`config.mk`:
```
export PLATFORM = ihp-sg13g2
export DESIGN_NAME = clint_mmio_master
export DESIGN_NICKNAME = d
export VERILOG_FILES = /design/src/rtl/clint_mmio_master.sv
export SDC_FILE = /design/constraint.sdc
export NUM_CORES = 1
export LEC_CHECK = 0
export ABC_AREA = 1
export BUFFER_PORTS_ARGS = -buffer_cell sg13g2_buf_2
export CAP_MARGIN = 15
export CORE_ASPECT_RATIO = 1.2
export CORE_MARGIN = 24
export CORE_UTILIZATION = 40
export CTS_CLUSTER_SIZE = 5
export DETAILED_ROUTE_END_ITERATION = 10
export GPL_ROUTABILITY_DRIVEN = 0
export PLACE_DENSITY_LB_ADDON = 0.15
export SLEW_MARGIN = 10
export SYNTH_ARGS = -nofsm -noshare
export SYNTH_HDL_FRONTEND = slang
export SYNTH_SLANG_ARGS = --single-unit
```
`constraint.sdc`:
```
create_clock -name clk -period 1.2 [get_ports clk]
set_input_delay 0 -clock clk [delete_from_list [all_inputs] [get_ports clk]]
set_output_delay 0 -clock clk [all_outputs]
set_load 0.01 [all_outputs]
```
`src/rtl/clint_mmio_master.sv`:
```
// clint_mmio_master: MEM-stage initiator for the core-local interruptor.
// Decodes pipeline loads/stores against mtime/mtimecmp and drives the CLINT's
// 64-bit strobes. Sub-doubleword stores are done as read-modify-write.
// Optional feature macro: CLINT_MMIO_SUBWORD_EN enables byte/half/word access;
// without it only doubleword accesses are legal.
module clint_mmio_master #(
  parameter logic [63:0] ADDR_MTIME    = 64'h0000_0000_0200_BFF8,
  parameter logic [63:0] ADDR_MTIMECMP = 64'h0000_0000_0200_4000
) (
  input  logic        clk,
  input  logic        rst_n,
  input  logic        i_req_valid,
  output logic        o_req_ready,
  input  logic        i_req_wen,
  input  logic [63:0] i_req_addr,
  input  logic [63:0] i_req_wdata,
  input  logic [1:0]  i_req_size,
  input  logic        i_req_unsigned,
  output logic        o_resp_valid,
  output logic [63:0] o_resp_rdata,
  output logic        o_resp_err,
  output logic [63:0] o_Clint_addr,
  output logic [63:0] o_Clint_wdata,
  output logic        o_Clint_wen,
  output logic        o_Clint_ren,
  input  logic [63:0] i_Clint_rdata
);

  typedef enum logic [1:0] {
    S_IDLE = 2'd0,
    S_RD   = 2'd1,
    S_WR   = 2'd2,
    S_RESP = 2'd3
  } state_e;

  state_e      state_q, state_d;
  logic [63:0] addr_q, addr_d;
  logic [63:0] wdata_q, wdata_d;
  logic [63:0] rbuf_q, rbuf_d;
  logic        req_wen_q, req_wen_d;
  logic        err_q, err_d;

  logic        ready_q, ready_d;
  logic        cren_q, cren_d;
  logic        cwen_q, cwen_d;
  logic [63:0] caddr_q, caddr_d;
  logic [63:0] cwdata_q, cwdata_d;
  logic        rvalid_q, rvalid_d;
  logic [63:0] rdata_q, rdata_d;
  logic        rerr_q, rerr_d;

  logic        hit_s;
  logic        misalign_s;
  logic        size_bad_s;
  logic [2:0]  align_s;

`ifdef CLINT_MMIO_SUBWORD_EN
  logic [1:0]  size_q, size_d;
  logic        uns_q, uns_d;

  // Byte-lane mask of an access of the given size at the given byte offset.
  function automatic logic [63:0] lane_mask(input logic [1:0] size, input logic [2:0] off);
    logic [63:0] ones;
    case (size)
      2'd0:    ones = 64'h0000_0000_0000_00FF;
      2'd1:    ones = 64'h0000_0000_0000_FFFF;
      2'd2:    ones = 64'h0000_0000_FFFF_FFFF;
      default: ones = 64'hFFFF_FFFF_FFFF_FFFF;
    endcase
    return ones << {off, 3'b000};
  endfunction

  // Merge right-aligned store data into the old register value.
  function automatic logic [63:0] store_merge(input logic [63:0] old, input logic [63:0] wd,
                                              input logic [1:0] size, input logic [2:0] off);
    logic [63:0] mask;
    mask = lane_mask(size, off);
    return (old & ~mask) | ((wd << {off, 3'b000}) & mask);
  endfunction

  // Extract the addressed lane and sign/zero-extend it.
  function automatic logic [63:0] load_extend(input logic [63:0] rb, input logic [1:0] size,
                                              input logic [2:0] off, input logic uns);
    logic [63:0] sh;
    logic [63:0] res;
    sh = rb >> {off, 3'b000};
    case (size)
      2'd0:    res = uns ? {56'd0, sh[7:0]}  : {{56{sh[7]}},  sh[7:0]};
      2'd1:    res = uns ? {48'd0, sh[15:0]} : {{48{sh[15]}}, sh[15:0]};
      2'd2:    res = uns ? {32'd0, sh[31:0]} : {{32{sh[31]}}, sh[31:0]};
      default: res = rb;
    endcase
    return res;
  endfunction
`else
  logic unused_s;
  assign unused_s = ^{i_req_unsigned, addr_q[2:0]};
`endif

  // Next-state, request latching and next values of every registered output.
  always_comb begin
    state_d   = state_q;
    addr_d    = addr_q;
    wdata_d   = wdata_q;
    rbuf_d    = rbuf_q;
    req_wen_d = req_wen_q;
    err_d     = err_q;
`ifdef CLINT_MMIO_SUBWORD_EN
    size_d    = size_q;
    uns_d     = uns_q;
`endif

    hit_s = (i_req_addr[63:3] == ADDR_MTIME[63:3]) ||
            (i_req_addr[63:3] == ADDR_MTIMECMP[63:3]);
    case (i_req_size)
      2'd0:    align_s = 3'b000;
      2'd1:    align_s = 3'b001;
      2'd2:    align_s = 3'b011;
      default: align_s = 3'b111;
    endcase
    misalign_s = (i_req_addr[2:0] & align_s) != 3'b000;
`ifdef CLINT_MMIO_SUBWORD_EN
    size_bad_s = 1'b0;
`else
    size_bad_s = (i_req_size != 2'd3);
`endif

    case (state_q)
      S_IDLE: begin
        if (i_req_valid) begin
          addr_d    = i_req_addr;
          wdata_d   = i_req_wdata;
          req_wen_d = i_req_wen;
`ifdef CLINT_MMIO_SUBWORD_EN
          size_d    = i_req_size;
          uns_d     = i_req_unsigned;
`endif
          err_d     = !hit_s || misalign_s || size_bad_s;
          if (err_d) begin
            state_d = S_RESP;
          end else if (i_req_wen && (i_req_size == 2'd3)) begin
            state_d = S_WR;
          end else begin
            state_d = S_RD;
          end
        end else begin
          state_d = S_IDLE;
        end
      end
      S_RD: begin
        rbuf_d  = i_Clint_rdata;
        state_d = req_wen_q ? S_WR : S_RESP;
      end
      S_WR:    state_d = S_RESP;
      S_RESP:  state_d = S_IDLE;
      default: state_d = S_IDLE;
    endcase

    ready_d  = (state_d == S_IDLE);
    cren_d   = (state_d == S_RD);
    cwen_d   = (state_d == S_WR);
    rvalid_d = (state_d == S_RESP);
    rerr_d   = (state_d == S_RESP) && err_d;

    if ((state_d == S_RD) || (state_d == S_WR)) begin
      caddr_d = {addr_d[63:3], 3'b000};
    end else begin
      caddr_d = 64'd0;
    end

    if (state_d == S_WR) begin
`ifdef CLINT_MMIO_SUBWORD_EN
      cwdata_d = store_merge(rbuf_d, wdata_d, size_d, addr_d[2:0]);
`else
      cwdata_d = wdata_d;
`endif
    end else begin
      cwdata_d = 64'd0;
    end

    if ((state_d == S_RESP) && !err_d && !req_wen_d) begin
`ifdef CLINT_MMIO_SUBWORD_EN
      rdata_d = load_extend(rbuf_d, size_d, addr_d[2:0], uns_d);
`else
      rdata_d = rbuf_d;
`endif
    end else begin
      rdata_d = 64'd0;
    end
  end

  // State, request context and registered outputs; synchronous reset drops any request.
  always_ff @(posedge clk) begin
    if (!rst_n) begin
      state_q   <= S_IDLE;
      addr_q    <= 64'd0;
      wdata_q   <= 64'd0;
      rbuf_q    <= 64'd0;
      req_wen_q <= 1'b0;
      err_q     <= 1'b0;
`ifdef CLINT_MMIO_SUBWORD_EN
      size_q    <= 2'd0;
      uns_q     <= 1'b0;
`endif
      ready_q   <= 1'b1;
      cren_q    <= 1'b0;
      cwen_q    <= 1'b0;
      caddr_q   <= 64'd0;
      cwdata_q  <= 64'd0;
      rvalid_q  <= 1'b0;
      rdata_q   <= 64'd0;
      rerr_q    <= 1'b0;
    end else begin
      state_q   <= state_d;
      addr_q    <= addr_d;
      wdata_q   <= wdata_d;
      rbuf_q    <= rbuf_d;
      req_wen_q <= req_wen_d;
      err_q     <= err_d;
`ifdef CLINT_MMIO_SUBWORD_EN
      size_q    <= size_d;
      uns_q     <= uns_d;
`endif
      ready_q   <= ready_d;
      cren_q    <= cren_d;
      cwen_q    <= cwen_d;
      caddr_q   <= caddr_d;
      cwdata_q  <= cwdata_d;
      rvalid_q  <= rvalid_d;
      rdata_q   <= rdata_d;
      rerr_q    <= rerr_d;
    end
  end

  // Outputs are held at zero for as long as rst_n is low.
  assign o_req_ready   = ready_q  & rst_n;
  assign o_Clint_ren   = cren_q   & rst_n;
  assign o_Clint_wen   = cwen_q   & rst_n;
  assign o_Clint_addr  = caddr_q  & {64{rst_n}};
  assign o_Clint_wdata = cwdata_q & {64{rst_n}};
  assign o_resp_valid  = rvalid_q & rst_n;
  assign o_resp_rdata  = rdata_q  & {64{rst_n}};
  assign o_resp_err    = rerr_q   & rst_n;

endmodule

```
==> results of run 1 <==
## synth_stat cells, drive strengths merged
library cell,n,share of area
and2,3,0.00089
nand3,4,0.0012
nand2b,189,0.056
tiehi,1,0.00024
a22oi,1,0.00035
buf,125,0.046
tielo,1,0.00024
nor2b,1,0.00041
nand2,229,0.055
nor2,298,0.078
nor3,70,0.032
or2,2,0.00059
o21ai,190,0.056
inv,209,0.037
a21oi,64,0.019
dfrbpq,387,0.62
## sequential cells by signal (all words and copies together), names as in the netlist, 2 cells and up
name,count
addr_q,61
state_q,2
rdata_q,64
rbuf_q,64
cwdata_q,64
wdata_q,64
caddr_q,61
## repair_timing
item | in CTS | in global routing
endpoints found under the setup margin | 258 | 322
pin swaps | 6 | 49
setup buffers | 9 | 49
hold buffers | 171 | 0
endpoints found under the hold margin | 338 | 0
gates resized for setup | 38 | 346
## metal layers
layer	vias to the layer above	global-route usage
Metal1	7881	-
Metal2	5978	0.186
Metal3	89	0.160
Metal4	4	0
Metal5	-	0
## through the flow
step | TNS (ns) | worst slack (ns) | cell area, µm² | std cells | hold WS (ns)
after floorplan | 0 | 0.114 | 33600 | 2162 | 0.178
after global placement | -22.94 | -0.156 | 38300 | 2689 | 0.260
after detailed placement | -21.74 | -0.148 | 38300 | 2689 | 0.257
after CTS | -1.95 | -0.0381 | 45900 | 2967 | 0.00109
after global routing | -30.70 | -0.173 | 49900 | 3016 | 0.0233
final | -5.07 | -0.0669 | 49900 | 3016 | 0.0518
## cell usage in the layout, fill, tap and decap left out, types with 4 or more instances in the layout
master | netlist | final
sg13g2_nand2_1 | 224 | 221
sg13g2_nand3_1 | 4 | 4
sg13g2_buf_2 | 27 | 421
sg13g2_a21oi_2 | 0 | 51
sg13g2_buf_4 | 17 | 8
sg13g2_tiehi | 1 | 387
sg13g2_buf_1 | 65 | 150
sg13g2_nor2_1 | 230 | 216
sg13g2_nand2b_1 | 188 | 183
sg13g2_buf_16 | 4 | 184
sg13g2_nor3_2 | 47 | 68
sg13g2_buf_8 | 12 | 45
sg13g2_a21oi_1 | 64 | 13
sg13g2_nand2b_2 | 1 | 6
sg13g2_dlygate4sd3_1 | 0 | 171
sg13g2_nand2_2 | 5 | 8
sg13g2_dfrbpq_1 | 387 | 386
sg13g2_o21ai_1 | 190 | 190
sg13g2_inv_1 | 206 | 204
sg13g2_inv_2 | 3 | 5
sg13g2_nor2_2 | 68 | 82
## kinds of logic (layout without fill, tap and decap cells)
family          count (synthesis)  after routing  synth area share
simple gates                  796            796             0.224
compound gates                255            255            0.0753
other cells                     2            390          0.000472
flops                         387            387             0.617
buf+inv                       334           1188            0.0836
## power by group
| group | switching (mW) | internal, mW | total [mW] |
|---|---|---|---|
| combinational | 3.47 | 4.25 | 7.72 |
| sequential | 0.322 | 19.8 | 20.1 |
| clock | 4.66 | 11.8 | 16.4 |
## worst reg2reg max path, stage delays in order, from the launching register on
cell and delay (ns):
sg13g2_dfrbpq_2 0.19, sg13g2_nor3_2 0.17, sg13g2_buf_2 0.13, sg13g2_buf_8 0.09, sg13g2_buf_8 0.08, sg13g2_buf_16 0.07, sg13g2_buf_8 0.07, sg13g2_buf_16 0.06
sg13g2_buf_16 0.06, sg13g2_buf_16 0.06, sg13g2_o21ai_1 0.08, sg13g2_nor2_1 0.07
## worst max path at each step
stage / end / slack [ns] / cells after the start
detailed placement: cwdata_q[4] / -0.15 / 13
global placement: cwdata_q[4] / -0.16 / 13
global route: caddr_q[26] / -0.17 / 11
finish: wdata_q[9] / -0.07 / 11
CTS: caddr_q[23] / -0.04 / 12
floorplan: rdata_q[53] / 0.11 / 10
## final cells by class
type | instances | area (µm²)
Multi-Input combinational cell | 1051 | 9720
Clock buffer | 98 | 4420
Fill cell | 3509 | 25700
Timing Repair Buffer | 881 | 12800
Sequential cell | 387 | 19000
Tie cell | 390 | 2830
Inverter | 209 | 1150
==> results.md, run 1 <==
Placed design:
- The number of input and output port buffers inserted is 391.
- After legalization and detailed placement, the total HPWL measured 55,600 µm.

Clock network:
- In this run the number of H-tree levels came out at 4.
- The largest buffer count on any clock path is 3.
- In this run, CTS created clock tree buffers numbering 95.
- Clock-pin slew was measured on the worst setup and hold paths at 0.02 ns.
- The insertion delay of the later-clocked pin in the worst-skew pair is 0.32 ns.
- The clock drives 387 sinks.
- The cell sitting at the root of the clock tree is a sg13g2_buf_16.
- TritonCTS built the clock tree.

Timing:
- The max-fanout violation count is 1.
- Setup repair after global routing could not meet its margin everywhere.
- The transition time of the tightest slew-check pin is 0.213 ns.
- The final hold violation count is 0.
- The worst setup skew after layout is 0.00719 ns.
- Static timing analysis puts the maximum clock frequency at 789 MHz.
- For the finished layout, the period the worst path requires is 1.27 ns.
- Across all setup checks in the final design, the least slack found is -0.0669 ns.
- The final-report setup violation count is 230.
- Measured against its own limit, the worst slew margin works out to 0.915.
- The max-slew violation count is 0.
- Of the available clock period, the critical path in the final layout requires 1.06.

Floorplanning:
- In this run the count of I/O pins placed on the die edge is 396.
- The die footprint is 106,000 µm².
- The horizontal die dimension is 301 µm.
- Across the placement rows, the number of tap cells is 0.
- The site row count is 79.
- After floorplanning, the core was sized to cover 75,500 µm².
- The initial standard-cell utilization of the core is 0.407.
- The die span in y is 352 µm.

Critical path:
- The worst setup path is launched from a register.
- The critical path goes through nor3_2, buf_2, buf_8, buf_8, buf_16, buf_8, buf_16, buf_16, buf_16, o21ai_1, nor2_1.
- In this design, the critical path's most frequently occurring cell is sg13g2_buf_16.
- Of all nets on the critical path, the largest fanout is 6.
- Broken down by cell family, the worst path's largest delay share belongs to buffers and inverters.
- The capturing element type of the critical path is a register.
- The signal arrival time at the worst endpoint is 1.46 ns.
- The slowest stage of the critical path belongs to the cell sg13g2_dfrbpq_2.
- STA puts the critical path data required time at 1.39 ns.
- The critical path buffer and inverter count is 8.
- The critical path starts at state_q[1].
- The worst register-to-register path has a depth of 11.
- The capturing point of the worst reg2reg path is wdata_q[9].
- The biggest cell delay along the critical path is 0.19 ns.
- The critical path is of the register to register type.
- The startpoint identified for the worst register-to-register timing path is state_q[1].
- The register-to-register setup slack is -0.07 ns.

Route:
- The detailed router used layers up to and including Metal5.
- After detailed routing, the number of remaining DRC violations is 0.
- The first detailed-routing pass ran for 4 iterations.
- The number of design-rule violations left by the first detailed-router iteration is 514.
- The sum of Metal4 wire segment lengths after detailed routing is 324 µm.
- The routed design uses 36,500 µm of Metal3 wire.
- The total via count after detailed routing is 14,000.
- The detail-routed net length per standard cell is 24.2 µm.
- For this block, the routed nets add up to 73,100 µm of wire.
- In this run the remaining antenna-violating nets after routing total 0.
- The via density per instance is 4.63.
- The total routed wire length on the Metal2 layer is 36,200 µm.

Hold path:
- The endpoint of the worst hold-timing path is caddr_q[13].
- Counting instances, the worst hold path has a depth of 6.
- The startpoint identified for the worst hold timing path is i_req_addr[13].
- The worst hold path class is input port to register.

Yosys:
- The mapped netlist covers 30,700 µm².
- The flip-flop and latch count after synthesis is 387.
- Of the synthesized area, sequential elements account for 0.617.
- The count of synthesis-stage warnings from yosys is 1.
- The average instance in the mapped netlist occupies 17.3 µm².
- The netlist uses 25 different library cells.
- The number of instances in the synthesized netlist is 1,774.

Global route:
- The initial antenna violation count is 0.
- Entering global routing, the biggest net connects 17 pins.
- The first global-routing pass estimated 105,000 µm of wire.
- The number of global-route vias before repair is 15,100.
- The total routing resource utilization after global routing is 0.0861.
- For this run the aggregate overflow at the end of global routing stands at 0.

Cells and area:
- In the final design database the tool counted 3,214 nets.
- In the final layout, the share of cells above drive strength 1 is 0.292.
- The synthesis-to-finish area growth is 62.3%.
- The number of antenna repair diodes is 0.
- The post-route core utilization is 0.660.

Power:
- The post-route total power is 44.2 mW.
- Dividing total power by cell area gives a power density of 887 nW/µm².
- The reported leakage power is 2090 nW.
- The maximum vdd ir drop is 26.3 mV.

Run status:
- The checks that failed: fanout limit, setup timing.
- The run finished, with violations left.

Flow run:
- Across the run, the number of max-cap violations was 0.
Note: power is estimated with default switching activity, not from simulation.
==> run 2, diff against run 1 <==
clock period = 1.3 ns   (was 1.2 ns; I/O delays follow)
==> results.md, run 2 (synthesis gave the netlist of run 1 again) <==
Route:
- The remaining routing DRC violations came to 0 (unchanged).
- The total via count after detailed routing is 13,600 (-2.3%).
- The number of design-rule violations left by the first detailed-router iteration is 398 (-23%).
- The wire length reported by the detailed router is 71,000 µm (-2.9%).
- The number of search-and-repair iterations in the first detailed-routing pass is 4 (unchanged).
- The count of nets left with antenna violations after detail routing is 0 (unchanged).
- The via density per instance is 4.65 (+0.59%).
- The detail-routed net length per standard cell is 24.2 µm (about the same).

Power:
- The reported leakage power is 2200 nW (+5.3%).
- The maximum vdd ir drop was 17.8 mV (-32%).
- The post-route total power is 38.9 mW (-12%).
- The total power divided by cell area is 842 nW/µm² (-5.1%).

Flow run:
- The count of maximum capacitance violations was 0 (unchanged).

Floorplanning:
- The horizontal die dimension is 301 µm (unchanged).
- The count of boundary I/O pins came to 396 (unchanged).
- The die span in y came to 352 µm (unchanged).
- The die footprint is 106,000 µm² (unchanged).
- The initial standard-cell utilization of the core is 0.407 (unchanged).
- The number of tap cells added at floorplan is 0 (unchanged).
- The standard cell core area is 75,500 µm² (unchanged).
- The site row count is 79 (unchanged).

Critical path:
- The cell family contributing the most delay on the critical path is buffers and inverters.
- The worst path required time came to 1.49 ns (+0.10 ns).
- STA classifies the critical path endpoint as a register.
- The category of the worst setup path launch point is an input port.
- The signal arrival time at the worst endpoint is 1.51 ns (+0.05 ns).
- Walking the worst path, the cells encountered are dlygate4sd3_1, nor2_2, nand2_2, nor2_2, nand2_2, nor2b_2, nand3_1, nand2_2, nand3_1, buf_4, buf_16, buf_16, buf_8, a21oi_1.
- The biggest cell delay along the critical path was 0.40 ns (+0.21 ns).
- The cell type of the slowest stage on the worst timing path is sg13g2_dlygate4sd3_1.
- The critical path buffer and inverter count came to 5 (-3).
- The maximum fanout count along the critical path is 8 (+2).
- The critical path is of the input port to register type.
- Among the stages of the critical path, the cell type that occurs most often is sg13g2_nand2_2.

Timing:
- The transition time of the tightest slew-check pin is 0.264 ns (+0.0504 ns).
- The final-report setup violation count was 26 (-89%).
- The headroom to the max-slew limit is 0.895 (-0.0201).
- The max-fanout violation count was 1 (unchanged).
- The final critical-path required period is 1.32 ns.
- Setup repair after global routing could not meet its margin everywhere.
- The setup slack of the critical path after layout is -0.0207 ns (+0.0462 ns).
- The final hold violation count was 0 (unchanged).
- The worst setup skew after layout is 0.00720 ns (+0.00000736 ns).
- The post-route setup TNS came to -0.219 ns (+4.85 ns).
- The post-route fraction of the period consumed by the critical path is 1.02.
- Timing would allow up to 757 MHz.
- The max-slew violation count is 0 (unchanged).

Clock network:
- The clock transition at the registers of the reported paths is 0.02 ns (about the same).
- The CTS tree is built.
- The number of levels in the clock H-tree is 4 (unchanged).
- The largest buffer count on any clock path is 3 (unchanged).
- The buffer type at the clock tree root is sg13g2_buf_16.
- The TritonCTS buffer count is 95 (unchanged).
- The number of sinks driven by the clock tree is 387 (unchanged).
- The insertion delay of the later-clocked pin in the worst-skew pair is 0.31 ns (about the same).

Cells and area:
- In the layout the commonest cells are sg13g2_buf_2, sg13g2_tiehi, sg13g2_dfrbpq_1.
- The post-route core utilization is 0.611 (-0.0491).
- Leaving out fill and tap cells, the most frequent cell in the layout is sg13g2_buf_2.
- The number of antenna repair diodes is 0 (unchanged).
- The synthesis-to-finish area growth is 50.2%.
- The fraction of layout cells with a size suffix above 1 came to 0.255 (-0.0367).
- The final cell count without fillers is 2,929 (-2.9%).
- The post-layout net count is 3,127 (-2.7%).

Placed design:
- The detailed-placement wirelength estimate was 55,300 µm (-0.53%).
- The cell total after placement was 2,661 (-1.0%).
- The number of input and output port buffers inserted is 391 (unchanged).
- The pre-CTS setup slack was -0.0989 ns (+0.0490 ns).

Global route:
- The number of global-route vias before repair is 15,100 (+0.36%).
- The initial antenna violation count was 0 (unchanged).
- The total routing resource utilization after global routing is 0.0859 (-0.000180).
- The first-pass GRT wire length is 105,000 µm (+0.19%).
- The largest net degree at the start of global routing is 17 (unchanged).
- The residual overflow from global routing is 0 (unchanged).

Run status:
- The flow ran to the end, but the final reports show violations.
- The final reports fail on fanout limit, setup timing.

Hold path:
- The worst hold path class is input port to register.
[run 2: changes by cell type in the layout (fill, tap and decap cells not counted), sizes merged]
cell / before / now
buf: 808 / 705
dlygate4sd2: 0 / 14
dlygate4sd3: 171 / 173
[run 2: routing by layer]
| metal | vias up | track usage | wire (µm) | share of wire |
|---|---|---|---|---|
| Metal2 | 5846 | 0.184 | 34500 | 0.49 |
| Metal5 | - | 0 | 0 | 0 |
| Metal3 | 98 | 0.161 | 36100 | 0.51 |
| Metal4 | 0 | 0 | 394 | 0.0056 |
| Metal1 | 7685 | - | - | - |
[run 2: worst min-delay path, delay by kind of cell]
family                 cells  cell delay [ns]
buffers and inverters      2             0.13
and+or+nand+nor            1             0.08
AOI/OAI and AO/OA          2             0.11
[run 2: path summary, 6_finish.rpt]
check / startpoint / to / slack (ns) / cells past startpoint
setup / recovery: i_req_addr[50] / caddr_q[22] / -0.02 / 14
hold / removal: i_req_addr[60] / caddr_q[60] / 0.05 / 5
setup reg to reg: state_q[0] / caddr_q[22] / -0.01 / 12
hold reg to reg: addr_q[49] / addr_q[49] / 0.34 / 2
[run 2: final cells by class]
type | count | area, µm²
clock buffer | 98 | 4420
fill | 3850 | 29400
inverter | 209 | 1140
multi-input combinational | 1051 | 9440
sequential | 387 | 19000
tie | 390 | 2830
timing repair buffer | 794 | 9370
[run 2: power breakdown]
group          internal (mW)  switching (mW)
clock                   10.9            4.23
combinational           2.43            2.81
sequential              18.2           0.296
[run 2: per-stage QoR]
stage,hold slack [ns],area [µm²]
final,0.0488,46200
after detailed placement,0.264,38100
after floorplan,0.178,33600
after global placement,0.258,38100
after CTS,0.0129,45600
after global routing,0.0275,46200
[run 2: timing repair]
item	CTS	global route
setup buffers	1	11
cloned	0	0
pin swaps	2	23
endpoints found under the hold margin	373	0
resized for setup	4	133
hold buffers	187	0
endpoints found under the setup margin	39	269
==> run 3, diff against run 2 <==
CAP_MARGIN = 5   (was 15)
CORE_UTILIZATION = 55   (was 40)
SKIP_LAST_GASP = 1   (was unset)
==> results.md, run 3 (synthesis gave the netlist of run 1 again) <==
Power:
- The switching part of the total is 0.197 (+0.00816).
- The share of power burned in the clock network was 0.388 (about the same).
- The proportion of power drawn by combinational gates is 0.138 (+0.003).
- The post-route total power is 39.1 mW (+0.71%).
- The maximum vdd ir drop was 52.4 mV (+190%).
- The total power divided by cell area was 848 nW/µm² (+0.79%).
- The cell internal power dissipation is 31.4 mW (-0.30%).
- The reported leakage power is 992 nW (-55%).
- The switching power of the nets is 7.71 mW (+5.1%).
- The part of the total power dissipated in sequential elements is 0.474 (-0.003).

Critical path:
- The worst register-to-register path begins at state_q[0].
- By startpoint and endpoint, the worst setup path is classified as register to register.
- The maximum fanout count along the critical path was 8 (unchanged).
- The start point of the critical path is state_q[0].
- The category of the worst setup path launch point is a register.
- The signal arrival time at the worst endpoint came to 1.57 ns (+0.06 ns).
- The capturing element type of the critical path is a register.
- The worst path required time is 1.56 ns (+0.07 ns).

Route:
- The remaining routing DRC violations is 0 (unchanged).
- The wire length reported by the detailed router was 80,900 µm (+14%).
- The via density per instance is 5.21 (+12%).
- The detail-routed net length per standard cell is 27.4 µm (+13%).
- The total via count after detailed routing is 15,400 (+13%).
- The number of search-and-repair iterations in the first detailed-routing pass is 5 (+1).
- The number of design-rule violations left by the first detailed-router iteration was 1,267 (+220%).
- The count of nets left with antenna violations after detail routing came to 0 (unchanged).

Placed design:
- The detailed-placement wirelength estimate is 52,600 µm (-5.0%).
- The number of input and output port buffers inserted is 391 (unchanged).
- The cell total after placement is 2,676 (+0.56%).
- The pre-CTS setup slack is -0.102 ns (-0.00308 ns).

Hold path:
- In this run the most critical hold path is launched from rst_n.
- The min-delay analysis places its worst path in the category input port to register.

Floorplanning:
- The die footprint is 81,000 µm² (-24%).
- The site row count is 67 (-15%).
- The horizontal die dimension is 264 µm (-12%).
- The die span in y is 307 µm (-13%).
- The initial standard-cell utilization of the core is 0.563 (+0.156).
- The standard cell core area was 54,600 µm² (-28%).
- The number of tap cells added at floorplan is 0 (unchanged).
- The count of boundary I/O pins was 396 (unchanged).

Timing:
- The post-route setup TNS is -0.000239 ns (+0.219 ns).
- The post-route fraction of the period consumed by the critical path was 1.00 (-0.0157).
- Setup repair after global routing could not meet its margin everywhere.
- The worst setup skew after layout is 0.00992 ns (+0.00272 ns).
- The final hold violation count is 0 (unchanged).
- The setup slack of the critical path after layout is -0.000239 ns (+0.0204 ns).
- The transition time of the tightest slew-check pin is 0.240 ns (-0.0242 ns).
- The achievable clock frequency is 769 MHz (+1.6%).
- The final critical-path required period is 1.30 ns (-0.0204 ns).
- The max-fanout violation count is 1 (unchanged).
- The headroom to the max-slew limit came to 0.904 (+0.00964).
- The max-slew violation count was 0 (unchanged).
- The final-report setup violation count is 1 (-96%).
- The worst hold slack is 0.0432 ns (-0.00558 ns).

Clock network:
- The CTS tree is built.
- The clock transition at the registers of the reported paths came to 0.02 ns (about the same).
- The number of levels in the clock H-tree is 4 (unchanged).
- The cell sitting at the root of the clock tree is a sg13g2_buf_8.
- The TritonCTS buffer count was 95 (unchanged).
- The largest buffer count on any clock path is 3 (unchanged).
- The insertion delay of the later-clocked pin in the worst-skew pair is 0.40 ns (+0.09 ns).
- The number of sinks driven by the clock tree is 387 (unchanged).

Cells and area:
- The fraction of layout cells with a size suffix above 1 is 0.248 (-0.00741).
- The area used by multi-input combinational logic was 9330 µm² (-1.2%).
- The library cell used most frequently in the layout, excluding fill and tap cells, is sg13g2_buf_2.
- The post-layout net count was 3,154 (+0.86%).
- The number of antenna repair diodes is 0 (unchanged).
- The register area is 19,000 µm² (unchanged).
- In the layout the commonest cells are sg13g2_buf_2, sg13g2_tiehi, sg13g2_dfrbpq_1.
- The final cell count without fillers is 2,956 (+0.92%).
- The count of filler cells inserted in the layout was 1,702 (-56%).
- The synthesis-to-finish area growth is 50.1% (about the same).

Global route:
- The total routing resource utilization after global routing was 0.130 (+0.0442).
- The initial antenna violation count is 0 (unchanged).
- The largest net degree at the start of global routing is 17 (unchanged).
- The number of global-route vias before repair is 15,500 (+2.6%).
- The residual overflow from global routing is 0 (unchanged).
- The first-pass GRT wire length came to 120,000 µm (+14%).

Run status:
- The final reports fail on fanout limit, setup timing.
- The flow ran to the end, but the final reports show violations.

Flow run:
- The count of maximum capacitance violations is 0 (unchanged).
## run 3: changes by cell type in the layout (fill, tap and decap cells not counted), sizes merged
cell         delta
dlygate4sd2     -3
buf            +23
dlygate4sd3     +7
## run 3: worst max-delay path, stage by stage, from the launching register on
cell,delay (ns)
sg13g2_dfrbpq_1,0.18
sg13g2_nor3_2,0.14
sg13g2_buf_4,0.16
sg13g2_buf_4,0.15
sg13g2_buf_4,0.14
sg13g2_buf_2,0.12
sg13g2_nand2b_1,0.09
sg13g2_o21ai_1,0.10
sg13g2_a21oi_1,0.08
## run 3: per-stage QoR
step                area (µm²)   util
floorplan                33600      -
global placement         38400  0.703
detailed placement       38400  0.703
CTS                      45900  0.841
global route             46100  0.845
finish                   46100  0.845
## run 3: metal layers
metal / track usage / wire length, µm / up-vias / part of all wire
Metal1: - / - / 7738 / -
Metal4: 0.0139 / 5350 / 2 / 0.066
Metal3: 0.174 / 30900 / 577 / 0.38
Metal2: 0.353 / 44600 / 7084 / 0.55
Metal5: 0 / 13 / - / 0.00016
## run 3: power by group through the flow
stage	Combinational [mW]	Clock [mW]	Sequential, mW
floorplan	2.85	0	18.5
global placement	4.43	0	18.6
detailed placement	4.55	0	18.6
CTS	4.98	15.1	18.5
global route	5.85	15.7	18.6
finish	5.38	15.2	18.6
## run 3: worst paths after layout
check,slack [ns],cells after the start,endpoint
setup / recovery,-0.0002,8,caddr_q[10]
hold / removal,0.04,4,ready_q
setup reg to reg,-0.0002,8,caddr_q[10]
hold reg to reg,0.34,2,caddr_q[25]
## run 3: layout make-up
class                   instances  area share
flip-flops and latches        387       0.411
multi-input cells            1051       0.202
clock buffers                  98      0.0954
repair buffers                821       0.205
tie cells                     390      0.0614
inverters                     209      0.0248
## run 3: timing repair
action,in CTS,in global routing
pin swaps,4,14
hold buffers,191,0
resized for setup,3,68
setup endpoints to repair,211,233
hold endpoints to repair,380,0
setup buffers,0,4
